[config.mk]
export PLATFORM = asap7
export DESIGN_NAME = vr_view_change_ctrl
export DESIGN_NICKNAME = d
export VERILOG_FILES = /design/src/rtl/vr_view_change_ctrl.sv
export SDC_FILE = /design/constraint.sdc
export NUM_CORES = 1
export LEC_CHECK = 0
export BUFFER_PORTS_ARGS = -buffer_cell BUFx2_ASAP7_75t_R
export CAP_MARGIN = 40
export CORE_AREA = 1 1 40.1 40.3
export CORNER = TC
export DETAILED_ROUTE_END_ITERATION = 12
export DIE_AREA = 0 0 41.1 41.3
export HOLD_SLACK_MARGIN = 8.0
export PLACE_DENSITY_LB_ADDON = 0.12
export SYNTH_ARGS = -nofsm -noshare
export SYNTH_HDL_FRONTEND = slang
export SYNTH_SLANG_ARGS = --single-unit
export TNS_END_PERCENT = 30
[constraint.sdc]
# times in ps, capacitances in fF
create_clock -name clk -period 270 [get_ports clk]
set_input_delay 27 -clock clk [delete_from_list [all_inputs] [get_ports clk]]
set_output_delay 27 -clock clk [all_outputs]
set_load 1 [all_outputs]
[src/rtl/vr_view_change_ctrl.sv]
// View-change message builder: sends DoViewChange to the new leader or
// StartView to every other replica, streaming the log behind each header.
module vr_view_change_ctrl #(
  parameter int NUM_REPLICAS = 3,
  parameter int REPLICA_W    = $clog2(NUM_REPLICAS),
  parameter int VIEW_W       = 16,
  parameter int CFG_W        = 48,
  parameter int LEN_W        = 16,
  parameter int DATA_W       = 512
) (
  input  logic                 clk,
  input  logic                 rst,
  input  logic                 req_val,
  input  logic                 req_mode,
  input  logic [VIEW_W-1:0]    req_view,
  input  logic [REPLICA_W-1:0] req_my_idx,
  output logic                 req_rdy,
  output logic                 cfg_rd_req_val,
  output logic [REPLICA_W-1:0] cfg_rd_req_addr,
  input  logic                 cfg_rd_req_rdy,
  input  logic                 cfg_rd_resp_val,
  input  logic [CFG_W-1:0]     cfg_rd_resp_data,
  output logic                 log_rd_req_val,
  input  logic                 log_rd_req_rdy,
  input  logic                 log_rd_resp_val,
  input  logic [LEN_W-1:0]     log_rd_resp_size,
  input  logic                 log_data_val,
  input  logic [DATA_W-1:0]    log_data,
  input  logic                 log_data_last,
  output logic                 log_data_rdy,
  output logic                 udp_meta_val,
  output logic [CFG_W-1:0]     udp_meta_dst,
  output logic [LEN_W-1:0]     udp_meta_len,
  output logic                 udp_meta_mode,
  input  logic                 udp_meta_rdy,
  output logic                 udp_data_val,
  output logic [DATA_W-1:0]    udp_data,
  output logic                 udp_data_last,
  input  logic                 udp_data_rdy,
  output logic                 done,
  output logic [REPLICA_W:0]   msgs_sent
);

  typedef enum logic [3:0] {
    S_IDLE,
    S_CALC,
    S_SEL,
    S_CFG_REQ,
    S_CFG_WAIT,
    S_LOG_REQ,
    S_LOG_WAIT,
    S_META,
    S_DATA,
    S_DONE
  } state_t;

  localparam logic [VIEW_W-1:0]  NR_V  = VIEW_W'(NUM_REPLICAS);
  localparam logic [REPLICA_W:0] NR_D  = (REPLICA_W+1)'(NUM_REPLICAS);
  localparam logic [REPLICA_W:0] ONE_D = (REPLICA_W+1)'(1);

  state_t               r_state;
  logic                 r_mode;
  logic [VIEW_W-1:0]    r_lead_rem;
  logic [REPLICA_W-1:0] r_my_idx;
  logic [REPLICA_W:0]   r_dst_idx;
  logic [CFG_W-1:0]     r_dst_info;
  logic [LEN_W-1:0]     r_log_len;
  logic [REPLICA_W:0]   r_msgs;

  logic w_is_self;
  logic w_in_data;
  logic w_last_hs;

  assign w_is_self = (r_dst_idx == {1'b0, r_my_idx});
  assign w_in_data = (r_state == S_DATA);
  assign w_last_hs = log_data_val & udp_data_rdy & log_data_last;

  always_ff @(posedge clk) begin
    if (rst) begin
      r_state    <= S_IDLE;
      r_mode     <= 1'b0;
      r_lead_rem <= '0;
      r_my_idx   <= '0;
      r_dst_idx  <= '0;
      r_dst_info <= '0;
      r_log_len  <= '0;
      r_msgs     <= '0;
    end else begin
      unique case (r_state)
        S_IDLE: begin
          if (req_val) begin
            r_mode     <= req_mode;
            r_lead_rem <= req_view;
            r_my_idx   <= req_my_idx;
            r_msgs     <= '0;
            r_state    <= S_CALC;
          end
        end
        // view mod N by repeated subtraction, one step per cycle
        S_CALC: begin
          if (r_lead_rem >= NR_V) begin
            r_lead_rem <= r_lead_rem - NR_V;
          end else begin
            r_dst_idx <= r_mode ? '0
                       : {1'b0, r_lead_rem[REPLICA_W-1:0]};
            r_state   <= S_SEL;
          end
        end
        S_SEL: begin
          if (!r_mode) begin
            r_state <= w_is_self ? S_DONE : S_CFG_REQ;
          end else if (r_dst_idx == NR_D) begin
            r_state <= S_DONE;
          end else if (w_is_self) begin
            r_dst_idx <= r_dst_idx + ONE_D;
          end else begin
            r_state <= S_CFG_REQ;
          end
        end
        S_CFG_REQ: begin
          if (cfg_rd_req_rdy) r_state <= S_CFG_WAIT;
        end
        S_CFG_WAIT: begin
          if (cfg_rd_resp_val) begin
            r_dst_info <= cfg_rd_resp_data;
            r_state    <= S_LOG_REQ;
          end
        end
        S_LOG_REQ: begin
          if (log_rd_req_rdy) r_state <= S_LOG_WAIT;
        end
        S_LOG_WAIT: begin
          if (log_rd_resp_val) begin
            r_log_len <= log_rd_resp_size;
            r_state   <= S_META;
          end
        end
        S_META: begin
          if (udp_meta_rdy) r_state <= S_DATA;
        end
        S_DATA: begin
          if (w_last_hs) begin
            r_msgs <= r_msgs + ONE_D;
            if (r_mode) begin
              r_dst_idx <= r_dst_idx + ONE_D;
              r_state   <= S_SEL;
            end else begin
              r_state <= S_DONE;
            end
          end
        end
        S_DONE: r_state <= S_IDLE;
        default: r_state <= S_IDLE;
      endcase
    end
  end

  assign req_rdy         = (r_state == S_IDLE);
  assign cfg_rd_req_val  = (r_state == S_CFG_REQ);
  assign cfg_rd_req_addr = r_dst_idx[REPLICA_W-1:0];
  assign log_rd_req_val  = (r_state == S_LOG_REQ);
  assign udp_meta_val    = (r_state == S_META);
  assign udp_meta_dst    = r_dst_info;
  assign udp_meta_len    = r_log_len;
  assign udp_meta_mode   = r_mode;
  // payload is a zero-latency passthrough gated to the data phase
  assign udp_data_val    = w_in_data & log_data_val;
  assign udp_data        = log_data;
  assign udp_data_last   = w_in_data & log_data_last;
  assign log_data_rdy    = w_in_data & udp_data_rdy;
  assign done            = (r_state == S_DONE);
  assign msgs_sent       = r_msgs;

endmodule

# Word level (Yosys, flattened, before mapping)

Cells that the tools add are included.
W data, S select, Z words.

Register bits: 93
Input bits: 606
Output and inout bits: 590

Add/sub/neg operators: 3
Magnitude comparators: 1
Eq/ne operators: 25
Muxes and demuxes: 28
Bitwise gates (word level): 5
Reduce and logical (&&, ||, !) cells: 11

Operators by type and width:

| operator                | number |
|---|---|
| $mux W4                 | 13 |
| $pmux W4 S9             | 1 |
| $mux W16                | 2 |
| $pmux W16 S2            | 1 |
| $mux W3                 | 8 |
| $ne A2 B2 Y1 const B    | 9 |
| $eq A4 B3 Y1 const B    | 4 |
| $ge A16 B2 Y1 const B   | 1 |
| $sub A16 B2 Y16 const B | 1 |
| $pmux W3 S3             | 1 |
| $reduce_and A9 Y1       | 1 |
| $eq A4 B2 Y1 const B    | 2 |
| $eq A4 B4 Y1 const B    | 2 |
| $ne A2 B1 Y1 const B    | 4 |
| $reduce_and A7 Y1       | 1 |
| $add A3 B1 Y3 const B   | 2 |
| $pmux W3 S2             | 1 |
| $reduce_and A2 Y1       | 3 |
| $reduce_and A3 Y1       | 2 |
| $and A1 B1 Y1           | 5 |
| $eq A4 B1 Y1 const B    | 1 |
| $logic_not A4 Y1        | 1 |
| $ne A4 B4 Y1 const B    | 1 |
| $reduce_bool A2 Y1      | 2 |
| other kinds (4)         | 4 |

# Logic depth before layout (Yosys ltp)

Gate-level depths: netlist (run 1).

Word-level depth: 5
Depth in mapped cells: 9

# Least setup slack after synthesis (run 1)

OpenSTA, ideal clock, no wires.

Path type: reg-to-reg
Start: reg r_lead_rem[2]
End: reg r_lead_rem[0]
Arrival: 270.1 ps
Required time: 249.9 ps
Setup slack: -20.3 ps
Cell stages (with the launch flop): 8
Buffers on the path: 2
Clock period less this slack: 290.3 ps
Cell sequence: DFFHQNx1 -> OA211x2 -> BUFx6f -> AND5x2 -> OAI21x1 -> BUFx6f -> OA21x2 -> OA211x2

Word-level cells in the longest chain between the ends: 3

Ends and longest elaborated chain:

| what                               | RTL line | source |
|---|---|---|
| from (decl)                        | 63       | `logic [VIEW_W-1:0] r_lead_rem;` |
| from (signal assigned)             | 93       | `r_lead_rem <= req_view;` |
| from (signal assigned)             | 102      | `r_lead_rem <= r_lead_rem - NR_V;` |
| $ge A16 B2 Y1                      | 101      | `if (r_lead_rem >= NR_V) begin` |
| $ne A2 B2 Y1 (no source line)      | n/a      |  |
| $reduce_and A3 Y1 (no source line) | n/a      |  |

Every way passes these cells.
A chain may end at the register's enable or synchronous reset.

# Final worst setup path (run 1)

Start: reg r_state[2]
End: reg r_dst_info[20] (netlist: udp_meta_dst[20])

Word-level cells in the longest chain between the ends: 2

Ends and longest elaborated chain:

| what                               | RTL line | source |
|---|---|---|
| from (decl)                        | 61       | `state_t r_state;` |
| from (signal assigned)             | 111      | `r_state <= w_is_self ? S_DONE : S_CFG_REQ;` |
| $eq A4 B3 Y1                       | 89       | `unique case (r_state)` |
| $reduce_and A2 Y1 (no source line) | n/a      |  |
| to (signal assigned)               | 125      | `r_dst_info <= cfg_rd_resp_data;` |
| to (decl)                          | 66       | `logic [CFG_W-1:0] r_dst_info;` |

Every way passes these cells.

==> impl_results.md, run 1 <==
- Status: finished with violations
- Failing checks: negative setup slack
- Sequential power share: 0.295
- First-pass GRT wire length: 5870 µm
- Final TNS setup: -1745 ps
- Worst-margin pin slew: 93.6 ps
- Final worst setup slack: -31.5 ps
- TritonCTS clock tree: built
- Setup CP Type: flop to flop
- Fin crit period: 301 ps
- Worst path arrival time: 360 ps
- Slew headroom: 0.707
- CP Capture Type: flop
- Power share of the clock group: 0.164
- Gpl congestion: 0.505
- Most used routing layer: M2
- Complex-gate fraction of the synthesized area: 0.163
- P per Cell Area: 17200 nW/µm²
- Cell Rows: 145
- Hold Vio Cnt, Final: 0
- Synth Cell Area: 104 µm²
- 1st-iter DRT viols: 67
- Cells after synthesis: 1050
- GRT M4 Usage: 0.0256
- Final Cycle Share: 1.12
- Comb pwr share: 0.541
- Reg clk slew, reported paths: 24 ps
- Net switching power: 717 µW
- CTS sink cnt: 93
- Most area-consuming cells after synthesis: BUFx2, DFFHQNx1, OA211x2, NAND2x1, INVx1
- CP required: 328 ps
- Vias per cell: 5.91
- Simple-gate area share of the yosys netlist: 0.143
- Initial Util: 0.0680
- I/O Pins: 1196
- Port buffer count: 171
- M3 Use GR: 0.0450
- Top_reg_cell synth: DFFHQNx1
- Post-synthesis xor/xnor area fraction: 0.00463
- DRC: 0
- Hold crit path type: input pin to flop
- Maximum clock path buffer count: 2
- Detailed-route wire length: 4550 µm
- Post-DR wirelength/cell: 3.49 µm
- Vias in the first global route: 7373
- Post-synth top area share: 0.381
- Final setup vio count: 92
- Sw Ratio: 0.366
- Slew Limit Fails: 0
- Largest net degree at the start of global routing: 23
- Total of max-cap violations: 0
- Avg Synthesized Cell Area: 0.0989 µm²
- Most frequent cell after synthesis: BUFx2
- Initial DRT Pass Iterations: 3
- M2 GRT Util: 0.0517
- Global route overflow: 0
- CP startpoint kind: flop
- Die Width: 41.1 µm
- Async set or reset register ratio after synthesis: 0
- Synth Warn #: 1
- Clock Latency Late Sink: 65 ps
- Max FO, Critical Path: 6
- Root buffer cell: BUFx8
- Fill cells: 5678
- Die height: 41.3 µm
- FF+latch count, synth: 93
- Share of cells above drive strength 1: 0.630
- H-Tree Depth: 3
- Final core occ: 0.0747
- Max VDD drop: 0.00322 V
- Antenna viol nets, final: 0
- DPL Wire Length: 3560 µm
- Max Freq: 3320 MHz
- Tot GR Track Use: 0.0313
- Power Internal: 1240 µW
- Post-synth top cells: BUFx2, DFFHQNx1, INVx1, OA211x2, NAND2x1
- Synth area leader: BUFx2
- Post-synthesis adder-cell area fraction: 0
- Antenna diodes: 0
- Synth unique cells: 32
- Register area share after synthesis: 0.261
- Core box area: 1530 µm²
- Unrepaired setup endpoints after global routing: true
- Die Area: 1700 µm²
- Syn_nets: 1656
- Clk_skew: 5.56 ps
- Leak: 0.121 µW
- Inserted Clock Buffers: 9
- Layout net count: 1542
- Area growth syn-to-layout: 9.96%
- Vias: 7705
- Largest family of logic cells by synthesized area: buffers and inverters
==> timing repair <==
item | in CTS | in global routing
gates cloned | 7 | 3
hold endpoints to repair | 74 | 2
pin swaps | 25 | 14
setup buffers | 19 | 9
resized for setup | 59 | 19
hold buffers | 141 | 2
endpoints found under the setup margin | 90 | 97
==> placed cells by master (no fill, tap or decap), types with 3 or more instances in the layout <==
master and n:
AOI21x1 8, BUFx8 9, OR2x2 3, OA211x2 78
AND4x1 9, BUFx3 76, INVx3 5, INVx2 5
OA21x2 16, INVx1 83, OAI21x1 8, BUFx12f 12
NAND2x2 10, AO21x1 26, DFFHQNx1 91, NAND2x1 67
AND2x2 17, OR4x1 4, AO22x1 4, OR3x1 9
BUFx6f 28, AND2x4 6, BUFx2 308, NOR2x1 10
AO32x1 3, AOI211x1 3, AND3x1 17, XNOR2x2 3
==> power groups by stage <==
stage	clock [µW]	combinational (µW)	sequential (µW)
floorplan	0	781	600
global placement	0	925	600
detailed placement	0	913	597
CTS	349	1040	580
global route	363	1130	583
finish	322	1060	579
==> metal layers <==
layer | part of all wire | routed length [µm]
M7 | 0.012 | 54
M6 | 0.069 | 313
M4 | 0.14 | 656
M5 | 0.12 | 555
M2 | 0.32 | 1440
M3 | 0.34 | 1530
==> cell families after synthesis <==
kind of cell,count (synthesis)
compound gates,150
xor+xnor,3
buf+inv,641
flops,93
simple gates,163
==> final cells by class <==
type,count,area (µm²),share of cell area
clock inverters,6,0.787,0.00689
repair buffers,426,36.6,0.320
multi-input cells,316,33.4,0.292
inverters,90,4.07,0.0356
clock buffers,10,1.65,0.0144
well taps,363,10.6,0.0926
flip-flops and latches,93,27.1,0.238
==> state kept, by name, summed over array words and instances (netlist names) <==
signal and flops:
udp_meta_len 16, r_lead_rem 16, r_state 4, udp_meta_mode 1, r_my_idx 2, udp_meta_dst 48
msgs_sent 3, r_dst_idx 3
==> metrics by stage <==
stage	std cells	power (µW)	setup WS [ps]	instance area, µm²	hold WS (ps)
floorplan	1050	1380	-20.2	104	40.9
global placement	1107	1520	-36.0	94.0	54.0
detailed placement	1107	1510	-33.8	94.0	54.0
CTS	1290	1970	-39.4	112	8.15
global route	1304	2080	-42.0	114	9.35
finish	1304	1960	-31.5	114	17.4
==> worst paths after layout <==
check | start | endpoint | cells after the start | slack (ps)
min | req_view[0] | r_lead_rem[0] | 3 | 17
min reg2reg | r_lead_rem[3] | r_lead_rem[3] | 2 | 66
max reg2reg | r_state[2] | udp_meta_dst[20] | 9 | -31
max | r_state[2] | udp_meta_dst[20] | 9 | -31
==> critical path: stages, from the launching register on <==
cell	delay, ps
DFFHQNx2	75
INVx2	20
NAND2x2	11
BUFx3	18
OR3x2	43
BUFx12f	24
BUFx6f	25
BUFx12f	18
BUFx12f	17
OA211x2	30
No activity file was read; power rests on OpenSTA's default activity.
==> inputs of run 2 (changes only) <==
Settings changed: MAX_ROUTING_LAYER from default to M5.
==> impl_results.md, run 2 (synthesis gave the netlist of run 1 again) <==
- Die Area: 1700 µm² (unchanged)
- CP Capture Type: flop
- Unrepaired setup endpoints after global routing: true
- Worst Hold Depth: 3 (unchanged)
- Worst path buffer plus inverter count: 3 (-3)
- Reg-to-reg endpoint: r_state[0]
- Status: finished with violations
- Final setup vio count: 90 (-2.2%)
- Port buffer count: 171 (unchanged)
- Vias in the first global route: 7358 (-0.20%)
- Worst path arrival time: 371 ps (+11 ps)
- Layout net count: 1546 (+0.26%)
- Clock Latency Late Sink: 66 ps (about the same)
- Tot GR Track Use: 0.0411 (+0.00975)
- TritonCTS clock tree: built
- Failing checks: negative setup slack
- Leading cell types in the layout, fill and taps excluded: BUFx2, DFFHQNx1, INVx1
- Max VDD drop: 0.00296 V (-8.0%)
- Slew headroom: 0.724 (+0.0165)
- 1st-iter DRT viols: 128 (+91%)
- DRC: 0 (unchanged)
- Antenna viol nets, final: 0 (unchanged)
- Area of placed instances: 93.9 µm² (about the same)
- Slew Limit Fails: 0 (unchanged)
- Fin crit period: 306 ps (+4.31 ps)
- Max FO, Critical Path: 6 (unchanged)
- Crit path cell chain: BUFx6f -> BUFx6f -> BUFx3 -> AND3x1 -> OA211x2 -> OR4x2 -> OR3x1 -> OA211x2
- CP required: 335 ps (+6 ps)
- Die height: 41.3 µm (unchanged)
- DPL Wire Length: 3540 µm (-0.58%)
- Reg clk slew, reported paths: 22 ps (-2 ps)
- Core box area: 1530 µm² (unchanged)
- Hold crit path type: input pin to flop
- Antenna diodes: 0 (unchanged)
- Largest net degree at the start of global routing: 31 (+35%)
- CP max-delay cell: DFFHQNx2
- Final Cycle Share: 1.13 (+0.0160)
- FF-to-FF path depth: 8 (-1)
- Commonest non-fill, non-tap cell in the layout: BUFx2
- Worst-margin pin slew: 88.4 ps (-5.29 ps)
- P per Cell Area: 17400 nW/µm² (+1.4%)
- Final worst setup slack: -35.8 ps (-4.31 ps)
- Initial Util: 0.0680 (unchanged)
- First-pass GRT wire length: 5940 µm (+1.3%)
- Max Freq: 3270 MHz (-1.4%)
- Share of cells above drive strength 1: 0.646 (+0.0156)
- Min-delay src: req_my_idx[0]
- Vias per cell: 5.88 (-0.44%)
- R2r setup slk: -36 ps (-4 ps)
- Worst r2r src: r_state[2]
- Die Width: 41.1 µm (unchanged)
- CP startpoint kind: flop
- Total of max-cap violations: 0 (unchanged)
- CTS sink cnt: 93 (unchanged)
- Gpl congestion: 0.537 (+6.4%)
- Area growth syn-to-layout: 11.4%
- Cell Rows: 145 (unchanged)
- Top cell family by delay on the critical path: simple AND/OR/NAND/NOR gates
- Leak: 0.123 µW (+2.2%)
- I/O Pins: 1196 (unchanged)
- Vias: 7683 (-0.29%)
- Initial DRT Pass Iterations: 4 (+1)
- Final instance area: 116 µm² (+1.3%)
- Worst path max stage delay: 74 ps (-2 ps)
- Place WS: -38.5 ps (-4.71 ps)
- Hold Vio Cnt, Final: 0 (unchanged)
- Global route overflow: 0 (unchanged)
- Max reg flops: 48 (unchanged)
- Post-DR wirelength/cell: 3.54 µm (+1.4%)
- H-Tree Depth: 3 (unchanged)
- Root buffer cell: BUFx8
- Inserted Clock Buffers: 9 (unchanged)
- Clk_skew: 5.70 ps (+0.144 ps)
- Detailed-route wire length: 4620 µm (+1.5%)
- Maximum clock path buffer count: 2 (unchanged)
- Setup CP Type: flop to flop
- Hold Crit Endpoint: r_my_idx[0]
==> run 2: cell types whose count changed in the layout (fill, tap and decap cells not counted), sizes merged <==
cell / change
BUF: +7
INV: -4
CKINVDC: -1
==> run 2: where the power goes <==
part	switching [µW]	internal [µW]
Combinational	483	586
Sequential	50.8	530
Clock	177	188
Total	711	1300
==> run 2: area by class of cell <==
type                       instances  area (µm²)
clock buffer                      13        2.49
clock inverter                     1       0.117
tap                              363        10.6
timing repair buffer             430        37.0
multi-input combinational        316        34.3
sequential                        93        27.1
inverter                          90        4.10
fill                            5694        1410
==> run 2: worst max path at each step <==
stage	startpoint	to	slack, ps	depth (start not counted)
global placement	r_state[2]	udp_meta_dst[30]	-41	7
detailed placement	r_state[2]	udp_meta_dst[4]	-38	7
finish	r_state[2]	r_state[0]	-36	8
CTS	r_state[2]	log_data_rdy	-37	6
floorplan	r_lead_rem[2]	r_lead_rem[0]	-20	7
global route	r_state[3]	udp_meta_val	-46	7
==> run 2: tightest hold or removal path, stage by stage <==
cell and delay (ps):
BUFx2 15, BUFx2 20, OA211x2 32
==> run 2: per-layer routing <==
metal	vias to the layer above	wire [µm]	track usage
M5	0	586	0.0239
M6	0	0	-
M1	2608	-	-
M7	-	0	-
M3	522	1590	0.0459
M4	1028	865	0.0344
M2	3525	1580	0.0565
==> run 2: repair_timing <==
| action | CTS | global route |
|---|---|---|
| gates cloned | 4 | 5 |
| endpoints found under the setup margin | 88 | 97 |
| pin swaps | 26 | 32 |
| setup buffers | 16 | 9 |
| hold endpoints to repair | 73 | 5 |
| gates resized for setup | 65 | 41 |
| hold buffers | 148 | 5 |
==> run 2: stage by stage <==
step / std cells / power, µW / TNS [ps] / util / hold WS, ps
5_1_grt: 1306 / 2130 / -2328 / 0.0757 / 8.09
3_3_place_gp: 1106 / 1520 / -2194 / 0.0614 / 54.0
3_5_place_dp: 1106 / 1510 / -2186 / 0.0614 / 54.0
4_1_cts: 1288 / 2020 / -787 / 0.0730 / 8.12
6_report: 1306 / 2010 / -1043 / 0.0757 / 15.6
2_1_floorplan: 1050 / 1380 / -391 / - / 40.9
==> inputs of run 3 (changes only) <==
Settings changed: SKIP_CTS_REPAIR_TIMING from default to 1.
==> impl_results.md, run 3 (synthesis gave the netlist of run 1 again) <==
- Slew Limit Fails: 0 (unchanged)
- R2r setup slk: -29 ps (+7 ps)
- Port buffer count: 171 (unchanged)
- Crit path cell chain: BUFx3 -> BUFx4f -> OR4x1 -> BUFx3 -> INVx1 -> BUFx2
- Area growth syn-to-layout: 8.01%
- Setup crit end: log_rd_req_val
- Max reg flops: 48 (unchanged)
- Largest net degree at the start of global routing: 31 (unchanged)
- P per Cell Area: 17400 nW/µm² (about the same)
- Antenna viol nets, final: 0 (unchanged)
- Vias per cell: 5.87 (-0.23%)
- DR WL M3: 1570 µm (-0.94%)
- Detailed-route wire length: 4530 µm (-1.9%)
- First-pass GRT wire length: 5610 µm (-5.7%)
- CP max-delay cell: DFFHQNx2
- Layout net count: 1528 (-1.2%)
- Pwr Total: 1950 µW (-3.1%)
- Top cell family by delay on the critical path: buffers and inverters
- Max VDD drop: 0.00294 V (-0.68%)
- Final worst setup slack: -30.1 ps (+5.70 ps)
- Clock Latency Late Sink: 66 ps (about the same)
- TritonCTS clock tree: built
- Root buffer cell: BUFx8
- CP Capture Type: output pin
- Tot GR Track Use: 0.0394 (-0.00163)
- Antenna diodes: 0 (unchanged)
- Area of the multi-input gates: 33.1 µm² (-3.4%)
- Die height: 41.3 µm (unchanged)
- Final Cycle Share: 1.11 (-0.0211)
- Hold Vio Cnt, Final: 0 (unchanged)
- H-Tree Depth: 3 (unchanged)
- Setup CP Type: flop to output pin
- Worst path arrival time: 273 ps (-97 ps)
- WHS: 16.1 ps (+0.452 ps)
- Reg clk slew, reported paths: 21 ps (about the same)
- DPL Wire Length: 3540 µm (unchanged)
- Vias: 7560 (-1.6%)
- WP depth: 6 (-2)
- Status: finished with violations
- Place WS: -38.5 ps (unchanged)
- Total of max-cap violations: 0 (unchanged)
- Worst path max stage delay: 72 ps (-2 ps)
- Worst path buffer plus inverter count: 5 (+2)
- I/O Pins: 1196 (unchanged)
- Core box area: 1530 µm² (unchanged)
- Initial DRT Pass Iterations: 3 (-1)
- Fin crit period: 300 ps (-5.70 ps)
- Most common cell on crit path: BUFx3
- CP startpoint kind: flop
- Die Width: 41.1 µm (unchanged)
- Vias in the first global route: 6495 (-12%)
- Initial Util: 0.0680 (unchanged)
- Worst r2r src: r_state[1]
- Hold crit path type: input pin to flop
- Cell Rows: 145 (unchanged)
- Leading cell types in the layout, fill and taps excluded: BUFx2, DFFHQNx1, INVx1
- Reg-to-reg endpoint: udp_meta_dst[45]
- Unrepaired setup endpoints after global routing: true
- CP startpoint: r_state[2]
- Maximum clock path buffer count: 2 (unchanged)
- DRC: 0 (unchanged)
- Sequential cell area: 27.2 µm² (about the same)
- Post-DR wirelength/cell: 3.52 µm (-0.53%)
- Max Freq: 3330 MHz (+1.9%)
- 1st-iter DRT viols: 125 (-2.3%)
- Fill cells: 5681 (-0.23%)
- Leak: 0.117 µW (-5.2%)
- Gpl congestion: 0.537 (unchanged)
- CP required: 243 ps (-92 ps)
- Final setup vio count: 92 (+2.2%)
- Slew headroom: 0.724 (about the same)
- FF-to-FF path depth: 9 (+1)
- WL M2: 1520 µm (-3.4%)
- Share of cells above drive strength 1: 0.624 (-0.0220)
- Inserted Clock Buffers: 9 (unchanged)
- Max FO, Critical Path: 4 (-2)
- Die Area: 1700 µm² (unchanged)
- Global route overflow: 0 (unchanged)
- M4 wire length: 864 µm (-0.12%)
- Commonest non-fill, non-tap cell in the layout: BUFx2
- Failing checks: negative setup slack
- Worst-margin pin slew: 88.2 ps (-0.160 ps)
- CTS sink cnt: 93 (unchanged)
- Clk_skew: 5.39 ps (-0.305 ps)
run 3: changes by cell type in the layout (fill, tap and decap cells not counted), moves of 2 or more:
cell     change
AND2x2       +5
AND2x4       -5
BUFx12f      -4
BUFx2        -8
BUFx4        -2
BUFx4f       -2
NAND2x1     +13
NAND2x2     -13
run 3: report_power, final:
group          switching, µW  internal, µW
Sequential              53.2           530
Combinational            459           546
Clock                    177           188
run 3: per-layer routing:
metal / part of all wire / GRT usage
M2: 0.34 / 0.0519
M3: 0.35 / 0.0424
M4: 0.19 / 0.0359
M5: 0.13 / 0.0248
M6: 0 / -
M7: 0 / -
run 3: final cells by class:
cell class | instances | area share
Clock buffer | 13 | 0.0222
Tap cell | 363 | 0.0943
Clock inverter | 1 | 0.00104
Timing Repair Buffer | 412 | 0.309
Sequential cell | 93 | 0.242
Inverter | 90 | 0.0361
Multi-Input combinational cell | 316 | 0.295
run 3: worst reg2reg max path: stages (launching register included):
cell	delay [ps]
DFFHQNx2	75
BUFx3	29
NAND2x2	12
OR3x2	48
BUFx6f	27
BUFx12f	24
BUFx3	20
BUFx3	17
NAND2x1	9
OA211x2	27
run 3: worst min path at each step:
stage	startpoint	end	slack, ps	depth (start not counted)
2_1_floorplan	req_view[7]	r_lead_rem[7]	41	2
4_1_cts	log_rd_resp_size[9]	udp_meta_len[9]	-29	2
3_5_place_dp	log_data[115]	udp_data[115]	54	0
3_3_place_gp	log_data[115]	udp_data[115]	54	0
5_1_grt	req_my_idx[0]	r_my_idx[0]	8	3
6_report	req_my_idx[0]	r_my_idx[0]	16	3
run 3: per-stage QoR:
stage,utilization,setup TNS [ps],instances,area [µm²]
3_5_place_dp,0.0614,-2186,1106,93.9
6_report,0.0734,-1368,1288,112
5_1_grt,0.0734,-2654,1288,112
2_1_floorplan,-,-391,1050,104
4_1_cts,0.0631,-2017,1120,96.5
3_3_place_gp,0.0614,-2194,1106,93.9
